File: src/rtl/poker_hand_ctrl.sv
// rtl/poker_hand_ctrl.sv - video-poker hand controller: deal, discard/redraw, hand off to resolver
// Optional deck ack timeout with sticky deck_err is enabled by defining DECK_TIMEOUT_EN.
module poker_hand_ctrl #(
    parameter int HAND_SIZE      = 5,
    parameter int RANK_W         = 4,
    parameter int SUIT_W         = 2,
    parameter int TIMEOUT_CYCLES = 64
) (
    input  logic                        clk,
    input  logic                        reset,
    input  logic                        gui_deal,
    input  logic                        gui_draw,
    input  logic [HAND_SIZE-1:0]        discard,
    output logic                        deck_req,
    input  logic                        deck_ack,
    input  logic [RANK_W-1:0]           deck_rank,
    input  logic [SUIT_W-1:0]           deck_suit,
    output logic [HAND_SIZE*RANK_W-1:0] hand_rank,
    output logic [HAND_SIZE*SUIT_W-1:0] hand_suit,
    output logic [HAND_SIZE-1:0]        hand_valid,
    output logic                        busy,
    output logic                        resolve_req,
    input  logic                        resolve_ack,
    output logic                        deck_err
);

    localparam int IDX_W = (HAND_SIZE > 1) ? $clog2(HAND_SIZE) : 1;

    typedef enum logic [2:0] {
        S_IDLE,
        S_DEAL_REQ,
        S_DEAL_GAP,
        S_HOLD,
        S_DRAW_SCAN,
        S_DRAW_REQ,
        S_DRAW_GAP,
        S_RESOLVE
    } state_t;

    state_t                      state_q, state_d;
    logic [IDX_W-1:0]            idx_q, idx_d;
    logic [HAND_SIZE-1:0]        dmask_q, dmask_d;
    logic [HAND_SIZE*RANK_W-1:0] hand_rank_q, hand_rank_d;
    logic [HAND_SIZE*SUIT_W-1:0] hand_suit_q, hand_suit_d;
    logic [HAND_SIZE-1:0]        hand_valid_q, hand_valid_d;
    logic                        deck_req_q, deck_req_d;
    logic                        resolve_req_q, resolve_req_d;

`ifdef DECK_TIMEOUT_EN
    localparam int TMO_W = $clog2(TIMEOUT_CYCLES + 1);
    logic [TMO_W-1:0]            tmo_cnt_q, tmo_cnt_d;
    logic                        deck_err_q, deck_err_d;
`endif

    function automatic logic [IDX_W-1:0] lowest_set(input logic [HAND_SIZE-1:0] m);
        lowest_set = '0;
        for (int i = HAND_SIZE - 1; i >= 0; i--) begin
            if (m[i]) lowest_set = IDX_W'(i);
        end
    endfunction

    always_comb begin
        state_d       = state_q;
        idx_d         = idx_q;
        dmask_d       = dmask_q;
        hand_rank_d   = hand_rank_q;
        hand_suit_d   = hand_suit_q;
        hand_valid_d  = hand_valid_q;
        deck_req_d    = deck_req_q;
        resolve_req_d = resolve_req_q;
`ifdef DECK_TIMEOUT_EN
        deck_err_d    = deck_err_q;
        tmo_cnt_d     = (deck_req_q && !deck_ack) ? tmo_cnt_q + TMO_W'(1) : '0;
`endif

        case (state_q)
            S_IDLE: begin
                // The previous hand stays on display until a new deal is accepted.
                if (gui_deal) begin
                    hand_valid_d = '0;
                    idx_d        = '0;
                    deck_req_d   = 1'b1;
                    state_d      = S_DEAL_REQ;
`ifdef DECK_TIMEOUT_EN
                    deck_err_d   = 1'b0;
`endif
                end
            end
            S_DEAL_REQ, S_DRAW_REQ: begin
                if (deck_ack) begin
                    hand_rank_d[idx_q*RANK_W +: RANK_W] = deck_rank;
                    hand_suit_d[idx_q*SUIT_W +: SUIT_W] = deck_suit;
                    hand_valid_d[idx_q] = 1'b1;
                    deck_req_d          = 1'b0;
                    if (state_q == S_DRAW_REQ) begin
                        dmask_d[idx_q] = 1'b0;
                        state_d        = S_DRAW_GAP;
                    end else begin
                        state_d        = S_DEAL_GAP;
                    end
                end
            end
            S_DEAL_GAP: begin
                if (idx_q == IDX_W'(HAND_SIZE - 1)) begin
                    state_d    = S_HOLD;
                end else begin
                    idx_d      = idx_q + IDX_W'(1);
                    deck_req_d = 1'b1;
                    state_d    = S_DEAL_REQ;
                end
            end
            S_HOLD: begin
                if (gui_draw) begin
                    dmask_d = discard;
                    if (discard == '0) begin
                        resolve_req_d = 1'b1;
                        state_d       = S_RESOLVE;
                    end else begin
                        state_d       = S_DRAW_SCAN;
                    end
                end
            end
            S_DRAW_SCAN: begin
                if (dmask_q == '0) begin
                    resolve_req_d = 1'b1;
                    state_d       = S_RESOLVE;
                end else begin
                    idx_d      = lowest_set(dmask_q);
                    deck_req_d = 1'b1;
                    state_d    = S_DRAW_REQ;
                end
            end
            S_DRAW_GAP: begin
                state_d = S_DRAW_SCAN;
            end
            S_RESOLVE: begin
                if (resolve_ack) begin
                    resolve_req_d = 1'b0;
                    state_d       = S_IDLE;
                end
            end
            default: begin
                state_d = S_IDLE;
            end
        endcase

`ifdef DECK_TIMEOUT_EN
        // A deck that stops answering abandons the hand entirely.
        if (deck_req_q && !deck_ack && tmo_cnt_q == TMO_W'(TIMEOUT_CYCLES - 1)) begin
            deck_req_d   = 1'b0;
            deck_err_d   = 1'b1;
            hand_valid_d = '0;
            tmo_cnt_d    = '0;
            state_d      = S_IDLE;
        end
`endif
    end

    always_ff @(posedge clk) begin
        if (reset) begin
            state_q       <= S_IDLE;
            idx_q         <= '0;
            dmask_q       <= '0;
            hand_rank_q   <= '0;
            hand_suit_q   <= '0;
            hand_valid_q  <= '0;
            deck_req_q    <= 1'b0;
            resolve_req_q <= 1'b0;
`ifdef DECK_TIMEOUT_EN
            tmo_cnt_q     <= '0;
            deck_err_q    <= 1'b0;
`endif
        end else begin
            state_q       <= state_d;
            idx_q         <= idx_d;
            dmask_q       <= dmask_d;
            hand_rank_q   <= hand_rank_d;
            hand_suit_q   <= hand_suit_d;
            hand_valid_q  <= hand_valid_d;
            deck_req_q    <= deck_req_d;
            resolve_req_q <= resolve_req_d;
`ifdef DECK_TIMEOUT_EN
            tmo_cnt_q     <= tmo_cnt_d;
            deck_err_q    <= deck_err_d;
`endif
        end
    end

    assign deck_req    = deck_req_q;
    assign resolve_req = resolve_req_q;
    assign hand_rank   = hand_rank_q;
    assign hand_suit   = hand_suit_q;
    assign hand_valid  = hand_valid_q;
    assign busy        = !(state_q == S_IDLE || state_q == S_HOLD);
`ifdef DECK_TIMEOUT_EN
    assign deck_err    = deck_err_q;
`else
    assign deck_err    = 1'b0;
`endif

endmodule

File: config.mk
export PLATFORM = ihp-sg13g2
export DESIGN_NAME = poker_hand_ctrl
export DESIGN_NICKNAME = d
export VERILOG_FILES = /design/src/rtl/poker_hand_ctrl.sv
export SDC_FILE = /design/constraint.sdc
export NUM_CORES = 1
export LEC_CHECK = 0
export BUFFER_PORTS_ARGS = -buffer_cell sg13g2_buf_1
export CAP_MARGIN = 20
export CORE_ASPECT_RATIO = 1.25
export CORE_UTILIZATION = 55
export CTS_BUF_LIST = sg13g2_buf_8
export DETAILED_ROUTE_END_ITERATION = 10
export PLACE_DENSITY = 0.82
export SLEW_MARGIN = 20
export SYNTH_ARGS = -nofsm -noshare
export SYNTH_HDL_FRONTEND = slang
export SYNTH_SLANG_ARGS = --single-unit
File: constraint.sdc
create_clock -name clk -period 1.1 [get_ports clk]
set_clock_uncertainty 0.05 [all_clocks]
set_input_delay 0.165 -clock clk [delete_from_list [all_inputs] [get_ports clk]]
set_output_delay 0.165 -clock clk [all_outputs]
set_load 0.01 [all_outputs]
# --- Word level (Yosys, flattened, before mapping) ---
# Cells that the tools add are included.
word_totals:
  inputBits: 17
  reg_bits: 48
  word_cells: 95
  output_inout_bits: 39
op_classes:
  magnitude_cmp: 2
  shift: 4
  muxes: 39
  reduce_logical: 19
  addsub: 3
  n_bitwise: 3
  n_eq_ne: 17
ops:
  columns: ["cell", "count"]
  rows:
  - ["$mux W3", 13]
  - ["$neg A4 Y34", 1]
  - ["$neg A5 Y34", 1]
  - ["$shift A2 B34 Y10 const A", 1]
  - ["$shift A4 B34 Y20 const A", 1]
  - ["$shiftx A2 B34 Y10", 1]
  - ["$shiftx A4 B34 Y20", 1]
  - ["$mux W5", 5]
  - ["$pmux W3 S7", 1]
  - ["$bwmux W20", 1]
  - ["$pmux W5 S2", 2]
  - ["$ne A2 B2 Y1 const B", 9]
  - ["$eq A3 B3 Y1 const B", 5]
  - ["$reduce_and A4 Y1", 3]
  - ["$bwmux W10", 1]
  - ["$logic_not A5 Y1", 2]
  - ["$reduce_and A5 Y1", 2]
  - ["$mux W1", 9]
  - ["$pmux W3 S3", 1]
  - ["$eq A3 B2 Y1 const B", 2]
  - ["$mux W2", 3]
  - ["$reduce_bool A3 Y1", 2]
  - ["$and A5 B5 Y5", 1]
  - ["$not A5 Y5", 1]
  - ["other kinds (17)", 18]

# --- Logic depth before layout (Yosys ltp) ---
# Gate-level depths: netlist (run 1).
depth:
  depth_word: 9
  ltp_mapped: 7
  ltp_nobuf: 5

# --- Least setup slack after synthesis (run 1) ---
# OpenSTA, ideal clock, no wires.
synth_path:
  path_kind: "register to register"
  start: "reg state_q[1]"
  end: "reg idx_q[0]"
  path_buffers: 1
  t_required_ps: 926
  arrival_time_ps: 811
  path_slack_ps: 115
  path_stages_with_launch: 7
  path_cell_list: "dfrbpq_1 -> buf_8 -> a21o_1 -> a21oi_2 -> nand3_1 -> or3_1 -> a21oi_2"
synth_via:
  elab_chain_len: 3
  word_cells_on_any_way: 9
  cone_classes: "eq/ne: 5; mux: 1; reduce/logical: 3"
synth_rtl:
  columns: ["element", "line_no", "rtl"]
  rows:
  - ["start, declared", "40", "state_t state_q, state_d;"]
  - ["start signal, assigned", "174", "state_q <= state_d;"]
  - ["$eq A3 B3 Y1, or another cell as far along", "76", "case (state_q)"]
  - ["$ne A2 B2 Y1 (no source line) / $reduce_bool A3 Y1 (equally long branches)", null, null]
  - ["$reduce_and A4 Y1 (no source line)", null, null]
  - ["end signal, assigned", "175", "idx_q <= idx_d;"]
  - ["end, declared", "41", "logic [IDX_W-1:0] idx_q, idx_d;"]
# Parallel ways exist; a longest one is shown, timed or not.
# A chain may end at the register's enable or synchronous reset.

# --- Worst setup path after layout (run 1) ---
layout_path:
  start: "reg state_q[1]"
  end: "reg resolve_req_q, in the netlist resolve_req"
layout_via:
  elab_chain_len: 3
  word_cells_on_any_way: 10
  cone_classes: "eq/ne: 7; mux: 1; reduce/logical: 2"
layout_rtl:
  columns: ["element", "line_no", "rtl"]
  rows:
  - ["$eq A3 B3 Y1 / $eq A3 B2 Y1 (equally long branches)", "76", null]
  - ["$ne A2 B2 Y1 (no source line) / $reduce_bool A3 Y1 (equally long branches)", null, null]
  - ["$reduce_and A5 Y1 (no source line)", null, null]
  - ["end signal, assigned", "181", "resolve_req_q <= resolve_req_d;"]
  - ["end, declared", "47", "logic resolve_req_q, resolve_req_d;"]
# Parallel ways exist; a longest one is shown, timed or not.

==> results of run 1 <==
==> worst register-to-register path, delay by kind of cell, from the launching register on <==
kind            cells  stage delay (ns)
compound gates      1             0.13
flops               1             0.22
buf+inv             1             0.10
simple gates        3             0.46
==> worst max path at each step <==
stage	startpoint	end	cells past startpoint
after detailed placement	deck_ack	hand_suit[8]	7
after floorplan	state_q[1]	idx_q[0]	6
after global placement	deck_ack	hand_rank[18]	7
after CTS	idx_q[1]	hand_rank[12]	6
final	state_q[1]	resolve_req	5
after global routing	state_q[1]	resolve_req	5
==> where the power goes <==
| part | internal, µW | total, µW | switching [µW] |
|---|---|---|---|
| Combinational | 226 | 507 | 281 |
| Clock | 601 | 1010 | 407 |
| Sequential | 2450 | 2490 | 37.5 |
==> logic make-up after synthesis <==
| group | after synthesis | synth area share, % |
|---|---|---|
| AND/OR/NAND/NOR | 126 | 24.84 |
| AO/OA/AOI/OAI | 74 | 16.71 |
| flip-flops | 48 | 52.43 |
| buffers and inverters | 22 | 5.380 |
| XOR/XNOR | 1 | 0.3236 |
| other | 2 | 0.3236 |
==> metal layers <==
layer	wire length [µm]	share of wire [%]	global-route usage (%)	vias up
Metal3	3419	38	10.62	51
Metal4	321	3.6	0	2
Metal5	34	0.38	0	-
Metal2	5218	58	23.83	990
Metal1	-	-	-	1214
==> through the flow <==
step | instances | setup TNS, ns | power [µW] | setup WS (ns) | util (%)
CTS | 407 | 0 | 3967 | 0.004719 | 70.89
detailed placement | 398 | -0.4311 | 2943 | -0.05095 | 68.01
finish | 425 | -0.004357 | 4004 | -0.004357 | 73.56
global placement | 398 | 0 | 2934 | 0.001592 | 68.01
floorplan | 320 | 0 | 2800 | 0.1150 | -
global route | 425 | -0.3462 | 4162 | -0.05686 | 73.56
==> flip-flops by register name, summed over array words and instances, names as in the netlist <==
register     flops
resolve_req      1
hand_valid       5
hand_suit       10
idx_q            3
dmask_q          5
hand_rank       20
state_q          3
deck_req         1
==> what timing repair did <==
action	CTS	global route
setup buffers	0	18
endpoints found under the setup margin	7	36
pin swaps	1	13
resized for setup	6	20
==> final cells by class <==
| cell class | instances | area (µm²) | area share [%] |
|---|---|---|---|
| clock buffers | 9 | 212.3 | 3.663 |
| multi-input cells | 201 | 1931 | 33.31 |
| inverters | 8 | 45.36 | 0.7827 |
| repair buffers | 110 | 890.9 | 15.37 |
| flip-flops and latches | 48 | 2361 | 40.73 |
| tie cells | 49 | 355.6 | 6.137 |
==> placed cells by master (no fill, tap or decap), types with 3 or more instances in the layout <==
| master | n |
|---|---|
| a21oi_2 | 6 |
| a221oi_1 | 5 |
| buf_2 | 15 |
| nand2b_1 | 38 |
| buf_8 | 13 |
| nor2_1 | 11 |
| dfrbpq_2 | 5 |
| or2_1 | 9 |
| dfrbpq_1 | 43 |
| inv_1 | 7 |
| nand2_1 | 35 |
| buf_1 | 91 |
| o21ai_1 | 9 |
| nand2_2 | 6 |
| a21o_1 | 8 |
| nor2b_2 | 6 |
| nor3_2 | 3 |
| tiehi | 48 |
| a21oi_1 | 43 |
| a22oi_1 | 3 |
| nor2b_1 | 4 |
==> run_results.csv, run 1 <==
group,metric,value,unit
die,start_util,56.93,%
drt,ant_nets,0,
setup_path,r2r_cells,5,
sta,slew_violations,0,
synthesis,synthCells,273,
sta,fmax,905.5,MHz
setup_path,cpPeakStageDelay,0.26,ns
power,power.density,690.9,mW/mm²
sta,tightest_slew,0.2338,ns
clock_network,cts_max_path_buffers,2,
drt,avgRoutedWirePerCell,21.16,µm
global_route,grt_pass1_wl,14100,µm
global_route,antenna_found_initial,0,
final_layout,final_area,0.005795,mm²
die,coreArea,0.007878,mm²
setup_path,r2r_end,"resolve_req",
sta,drv_fanout,0,
sta,hold_viol,0,
die,dieArea,0.01574,mm²
final_layout,num_antenna_cells,0,
setup_path,reg2reg_slack,-0.004,ns
setup_path,required,1.07,ns
global_route,overflow,0,
sta,relSlewSlack,90.67,%
die,die_w,115.8,µm
clock_network,cts_tree,"built",
final_layout,nets,444,
drt,drc,0,
clock_network,clkLatencyLatePin,0.17,ns
placed_design,gp_congestion,0.5071,
sta,period_minus_slack,1.104,ns
worst_hold_path,min_path_type,"input pin to register",
die,num_io_pins,56,
sta,hold-worst-slack,0.1384,ns
clock_network,cts.htree.levels,3,
setup_path,crit_slowest_cell,"or4_1",
drt,route.vias.total,2257,
setup_path,r2r_start,"state_q[1]",
drt,drt-initial-drc-count,141,
synthesis,synth_area,0.004485,mm²
die,num_tap_cells,0,
synthesis,seq_area_frac_synth,52.43,%
global_route,first_global_vias,2201,
power,p_leak,0.1582,µW
die,num_rows,26,
clock_network,cts_sinks,48,
setup_path,critPathMaxFanout,7,
final_layout,num-fill-cells,384,
sta,worst_slack,-0.004357,ns
die,die_h,136.0,µm
worst_hold_path,holdPathStages,2,
setup_path,worst_ep_arrival_time,1.08,ns
power,vdd_drop_max,6.195,mV
setup_path,cp-end-kind,"register",
status,violations,"negative setup slack",
synthesis,synth_top_flop_cell,"dfrbpq_1",
setup_path,crit_chain,"or2_1 > or4_1 > buf_1 > nor2b_1 > a221oi_1",
clock_network,postCtsHoldBufs,0,
drt,first_pass_iters,4,
synthesis,synth_top_cells_by_count,"dfrbpq_1 (48), a21oi_1 (46), nand2_1 (39)",
clock_network,path_clk_slew,0.03,ns
setup_path,cp_num_buf_inv,1,
final_layout,drive_gt1_share,13.65,%
placed_design,placed_cell_area,0.005358,mm²
sta,min_period_over_period,100.4,%
synthesis,synth_area_per_cell,16.43,µm²
setup_path,cpLargestDelayFamily,"simple AND/OR/NAND/NOR gates",
synthesis,synth_area_leaders,"dfrbpq_1 (52%), a21oi_1 (9.3%), nand2b_1 (7.7%), nand2_1 (6.3%), a21o_1 (2.3%)",
clock_network,cts_root_buf,"buf_8",
synthesis,ys_warn_count,1,
placed_design,io_buffers,54,
sta,grt_setup_unrepaired,"yes",
synthesis,ys_seq_elements,48,
sta,setup_viol,1,
global_route,grt_max_degree,9,
synthesis,synth.most_common_cell,"dfrbpq_1",
synthesis,synth.distinct_cells,33,
placed_design,hpwlAfterDp,7044,µm
drt,wl,8993,µm
clock_network,cts_made_buffers,9,
worst_hold_path,hp-start,"discard[1]",
drt,via_per_inst,5.311,
setup_path,cp-start-kind,"register",
global_route,grtUsageTotal,8.075,%
synthesis,synth.top_cell.area_share,52.43,%
worst_hold_path,hold_end,"dmask_q[1]",
status,status,"finished, violations left",
synthesis,yosysTopAreaCell,"dfrbpq_1",
final_layout,syn2layout_area_growth,29.21,%
job,cap_violations,0,
setup_path,worstSetupPathType,"register to register",
(Power assumes the default switching activity.)
==> inputs of run 2 (changes only) <==
--- a/config.mk
+++ b/config.mk
@@ -8,10 +8,10 @@
 export BUFFER_PORTS_ARGS = -buffer_cell sg13g2_buf_1
 export CAP_MARGIN = 20
 export CORE_ASPECT_RATIO = 1.25
-export CORE_UTILIZATION = 55
+export CORE_UTILIZATION = 51
 export CTS_BUF_LIST = sg13g2_buf_8
 export DETAILED_ROUTE_END_ITERATION = 10
-export PLACE_DENSITY = 0.82
+export PLACE_DENSITY = 0.79
 export SLEW_MARGIN = 20
 export SYNTH_ARGS = -nofsm -noshare
 export SYNTH_HDL_FRONTEND = slang
==> constraint.sdc (replaced) <==
create_clock -name clk -period 1 [get_ports clk]
set_clock_uncertainty 0.05 [all_clocks]
set_input_delay 0.05 -clock clk [delete_from_list [all_inputs] [get_ports clk]]
set_output_delay 0.05 -clock clk [all_outputs]
set_load 0.01 [all_outputs]
==> run 2 against run 1 <==
The run still ends with negative setup slack unresolved. Largest cell class unchanged. Core utilization is 1.2 points higher. Clock power is 9.9% higher. Die area is 5.6% higher. Clock-buffer cell count stayed put. Critical path depth is 2 higher. Highest routed layer unchanged. Sequential power is 9.6% higher. Critical endpoint is now hand_rank[15]. Cell count is 5.9% higher.
==> run_results.csv, run 2 (synthesis gave the netlist of run 1 again) <==
group,metric,value,unit
sta,slew_violations,0,
drt,avgRoutedWirePerCell,21.79,µm
drt,metal2Wirelength,5937,µm
sta,worst_slack,-0.04578,ns
power,combPwrFrac,15.0,%
clock_network,path_clk_slew,0.03,ns
drt,first_pass_iters,4,
sta,tightest_slew,0.2285,ns
sta,period_minus_slack,1.046,ns
die,coreArea,0.008524,mm²
final_layout,final_cells,450,
global_route,antenna_found_initial,0,
drt,ant_nets,0,
power,swShare,18.76,%
sta,grt_setup_unrepaired,"yes",
sta,drv_fanout,0,
drt,wl_metal3,3518,µm
setup_path,worst_ep_arrival_time,1.04,ns
clock_network,cts_sinks,48,
global_route,first_global_vias,2370,
power,p_leak,0.1753,µW
setup_path,worstSetupPathType,"register to register",
drt,drt-initial-drc-count,183,
setup_path,setup.worst_path.start,"state_q[1]",
final_layout,syn2layout_area_growth,42.07,%
drt,route.vias.total,2341,
global_route,overflow,0,
power,vdd_drop_max,7.281,mV
setup_path,cp-start-kind,"register",
sta,hold_viol,0,
die,num_rows,27,
final_layout,drive_gt1_share,28.44,%
setup_path,r2r_cells,7,
power,p_clk_share,24.6,%
sta,hold-worst-slack,0.02429,ns
clock_network,cts.htree.levels,3,
status,violations,"negative setup slack",
setup_path,cp-end-kind,"register",
placed_design,hpwlAfterDp,7216,µm
die,start_util,52.62,%
power,internal_power,3670,µW
sta,min_period_over_period,104.6,%
final_layout,final_cell_mix,"buf_1 (105), tiehi (48), dfrbpq_1 (42)",
setup_path,reg2reg_slack,-0.05,ns
global_route,grtUsageTotal,7.938,%
sta,fmax,956.2,MHz
setup_path,worstSetupEndpoint,"hand_rank[15]",
global_route,grt_max_degree,9,
setup_path,crit_chain,"nor2b_2 > nand2_2 > buf_8 > nor2b_2 > buf_8 > nand2b_1 > a21oi_2",
drt,drc,0,
clock_network,cts_tree,"built",
power,switchingPower,847.7,µW
drt,via_per_inst,5.202,
die,die_h,139.9,µm
drt,wl,9805,µm
clock_network,postCtsHoldBufs,0,
job,cap_violations,0,
worst_hold_path,min_path_type,"input pin to register",
setup_path,crit_slowest_cell,"dfrbpq_2",
power,power.density,709.0,mW/mm²
sta,fin_tns_setup,-0.4268,ns
final_layout,nets,469,
die,num_tap_cells,0,
placed_design,gp_congestion,0.4786,
global_route,grt_pass1_wl,14740,µm
die,num_io_pins,56,
setup_path,r2r_end,"hand_rank[15]",
final_layout,num_antenna_cells,0,
final_layout,mostFrequentLayoutCell,"buf_1",
setup_path,critPathMaxFanout,8,
setup_path,required,0.99,ns
clock_network,cts_made_buffers,9,
die,dieArea,0.01663,mm²
sta,setup_viol,27,
setup_path,cpPeakStageDelay,0.21,ns
clock_network,cts_root_buf,"buf_8",
clock_network,cts_max_path_buffers,2,
clock_network,clkLatencyLatePin,0.17,ns
die,die_w,118.9,µm
drt,wl_metal4,343,µm
placed_design,io_buffers,54,
sta,relSlewSlack,90.89,%
final_layout,largest_reg_flops,20,
status,status,"finished, violations left",
placed_design,dp.cells,428,
power,p_seq_share,60.5,%
setup_path,r2r_start,"state_q[1]",
[run 2: worst min path at each step]
stage	start	to	slack (ns)	cells after the start
after global placement	discard[1]	dmask_q[1]	0.19	2
after floorplan	deck_rank[2]	hand_rank[6]	0.10	2
after detailed placement	discard[0]	dmask_q[0]	0.20	2
final	discard[0]	dmask_q[0]	0.02	2
after CTS	discard[0]	dmask_q[0]	0.01	2
after global routing	discard[0]	dmask_q[0]	0.02	2
[run 2: area by class of cell]
type / count / area [µm²]
clock buffers: 9 / 212.3
fillers: 387 / 2152
inverters: 8 / 47.17
multi-input cells: 201 / 2186
flip-flops and latches: 48 / 2362
tie cells: 49 / 355.6
repair buffers: 135 / 1208
[run 2: repair_timing]
item	CTS	global route
gates resized for setup	22	83
pin swaps	13	41
cloned	0	0
setup buffers	5	10
hold endpoints to repair	0	0
endpoints found under the setup margin	45	47
[run 2: critical path: cells and delay by family (launching register included)]
kind | cells | cell delay [ns]
and+or+nand+nor | 4 | 0.39
buffers and inverters | 2 | 0.22
DFF | 1 | 0.21
AOI/OAI and AO/OA | 1 | 0.06
[run 2: per-layer routing]
| layer | part of all wire [%] | track usage [%] | vias to the layer above |
|---|---|---|---|
| Metal1 | - | - | 1264 |
| Metal2 | 61 | 22.44 | 1012 |
| Metal3 | 36 | 10.50 | 63 |
| Metal4 | 3.5 | 0.2826 | 2 |
| Metal5 | 0.061 | 0 | - |
[run 2: per-stage QoR]
step | utilization (%) | worst slack, ns | instance area [µm²] | power (µW)
3_3_place_gp | 65.05 | -0.05291 | 5545 | 3266
5_1_grt | 74.76 | -0.1243 | 6372 | 4697
3_5_place_dp | 65.13 | -0.07126 | 5552 | 3277
4_1_cts | 69.05 | -0.02337 | 5886 | 4438
6_report | 74.76 | -0.04578 | 6372 | 4518
2_1_floorplan | - | 0.01499 | 4826 | 3080
[run 2: power groups by stage]
stage	Clock (µW)	Combinational, µW	Sequential [µW]
2_1_floorplan	0	327	2750
3_3_place_gp	0	523	2740
3_5_place_dp	0	531	2750
4_1_cts	1140	571	2730
5_1_grt	1210	746	2740
6_report	1110	676	2730
==> inputs of run 3 (changes only) <==
--- a/config.mk
+++ b/config.mk
@@ -11,6 +11,7 @@
 export CORE_UTILIZATION = 51
 export CTS_BUF_LIST = sg13g2_buf_8
 export DETAILED_ROUTE_END_ITERATION = 10
+export GPL_TIMING_DRIVEN = 0
 export PLACE_DENSITY = 0.79
 export SLEW_MARGIN = 20
 export SYNTH_ARGS = -nofsm -noshare
==> run 3 against run 2 <==
Hold slack got worse by 0.0029 ns. Global-route usage rose by 1.6 points. Clock-buffer cell count did not move. Combinational power rose by 15%. First-iteration DRC count rose by 34%. Cell area rose by 4.0%. The run still ends with negative setup slack unresolved. Critical endpoint is now idx_q[0]. Die area did not move. Setup slack got worse by 0.15 ns. Sequential share of layout area fell by 1.4 points. Register-to-register slack got worse by 0.15 ns.
==> run_results.csv, run 3 (synthesis gave the netlist of run 1 again) <==
group,metric,value,unit
clock_network,postCtsHoldBufs,0,
sta,tightest_slew,0.2133,ns
clock_network,cts_tree,"built",
global_route,grt_max_degree,9,
final_layout,mostFrequentLayoutCell,"buf_1",
drt,wl,11130,µm
setup_path,cp-end-kind,"register",
status,violations,"negative setup slack",
clock_network,cts_sinks,48,
clock_network,clkLatencyLatePin,0.18,ns
drt,first_pass_iters,4,
final_layout,final_cell_mix,"buf_1 (91), tiehi (48), dfrbpq_1 (42)",
die,dieArea,0.01663,mm²
clock_network,cts_made_buffers,9,
global_route,grtUsageTotal,9.516,%
die,die_h,139.9,µm
sta,period_minus_slack,1.191,ns
placed_design,hpwlAfterDp,7317,µm
placed_design,placed_cell_area,0.005313,mm²
clock_network,path_clk_slew,0.03,ns
drt,avgRoutedWirePerCell,25.12,µm
drt,drt-initial-drc-count,246,
die,coreArea,0.008524,mm²
power,p_clk_share,24.4,%
clock_network,cts_root_buf,"buf_8",
die,num_io_pins,56,
drt,via_per_inst,5.770,
power,p_seq_share,58.8,%
sta,fin_tns_setup,-3.297,ns
drt,route.vias.total,2556,
sta,drv_fanout,0,
power,swShare,19.58,%
die,start_util,52.62,%
final_layout,final_cells,443,
final_layout,largest_reg_flops,20,
global_route,antenna_found_initial,0,
worst_hold_path,min_path_type,"input pin to register",
die,die_w,118.9,µm
die,num_tap_cells,0,
placed_design,io_buffers,53,
drt,drc,0,
sta,fmax,839.7,MHz
power,internal_power,3738,µW
drt,wl_metal3,4097,µm
power,vdd_drop_max,4.654,mV
final_layout,num_antenna_cells,0,
drt,highest_layer,"Metal4",
job,cap_violations,0,
power,p_leak,0.1763,µW
final_layout,final_area,0.006628,mm²
sta,worst_slack,-0.1908,ns
final_layout,nets,462,
sta,grt_setup_unrepaired,"yes",
drt,metal2Wirelength,6038,µm
placed_design,gp_congestion,0.4796,
status,status,"finished, violations left",
setup_path,required,1.00,ns
power,switchingPower,910.1,µW
drt,ant_nets,0,
global_route,grt_pass1_wl,17490,µm
global_route,first_global_vias,2474,
die,num_rows,27,
placed_design,dp.cells,387,
setup_path,worstSetupPathType,"register to register",
sta,relSlewSlack,91.49,%
final_layout,syn2layout_area_growth,47.78,%
clock_network,cts.htree.levels,3,
clock_network,cts_max_path_buffers,2,
global_route,overflow,0,
power,combPwrFrac,16.8,%
power,power.density,701.4,mW/mm²
sta,setup_viol,49,
final_layout,drive_gt1_share,32.96,%
drt,wl_metal4,991,µm
setup_path,cp-start-kind,"register",
sta,min_period_over_period,119.1,%
sta,slew_violations,0,
sta,hold_viol,0,
power,p_total,4649,µW
setup_path,worst_ep_arrival_time,1.20,ns
setup_path,critPathMaxFanout,5,
placed_design,place_ws,-0.3875,ns
-- run 3: critical path: stages (launching register included) --
cell and delay, ns:
dfrbpq_2 0.20, buf_8 0.08, buf_16 0.07, a21o_1 0.12, a21oi_2 0.06, nand3_1 0.20, or3_1 0.22, a21oi_2 0.06
-- run 3: worst paths after layout --
check	from	slack (ns)	endpoint	depth (start not counted)
worst min-delay path	discard[3]	0.02	dmask_q[3]	2
worst min register to register	hand_valid[2]	0.23	hand_valid[2]	2
worst max register to register	state_q[1]	-0.19	idx_q[0]	7
worst max-delay path	state_q[1]	-0.19	idx_q[0]	7
-- run 3: final cells by class --
cell class	count	area, µm²
Buffer	14	225.0
Clock buffer	9	212.3
Fill cell	334	1896
Inverter	8	50.80
Multi-Input combinational cell	201	2230
Sequential cell	48	2362
Tie cell	49	355.6
Timing Repair Buffer	114	1192
-- run 3: repair_timing --
action                                 CTS  global route
setup endpoints to repair               49            49
cloned                                   0             0
pin swaps                               50            37
gates resized for setup                115            28
setup buffers                           46            13
endpoints found under the hold margin    0             0
-- run 3: stage by stage --
| step | hold WS [ns] | utilization [%] |
|---|---|---|
| after floorplan | 0.1041 | - |
| after CTS | 0.007104 | 76.86 |
| after detailed placement | 0.1964 | 62.32 |
| final | 0.02141 | 77.76 |
| after global routing | 0.02011 | 77.76 |
| after global placement | 0.1906 | 61.13 |
-- run 3: routing by layer --
metal	global-route usage, %	up-vias
Metal1	-	1260
Metal4	0	0
Metal5	0	-
Metal3	11.91	133
Metal2	28.12	1163
-- run 3: power groups by stage --
stage | Combinational (µW) | Clock, µW | Sequential, µW
2_1_floorplan | 327 | 0 | 2750
3_3_place_gp | 458 | 0 | 2750
3_5_place_dp | 480 | 0 | 2750
4_1_cts | 746 | 1150 | 2730
5_1_grt | 844 | 1230 | 2740
6_report | 779 | 1140 | 2730
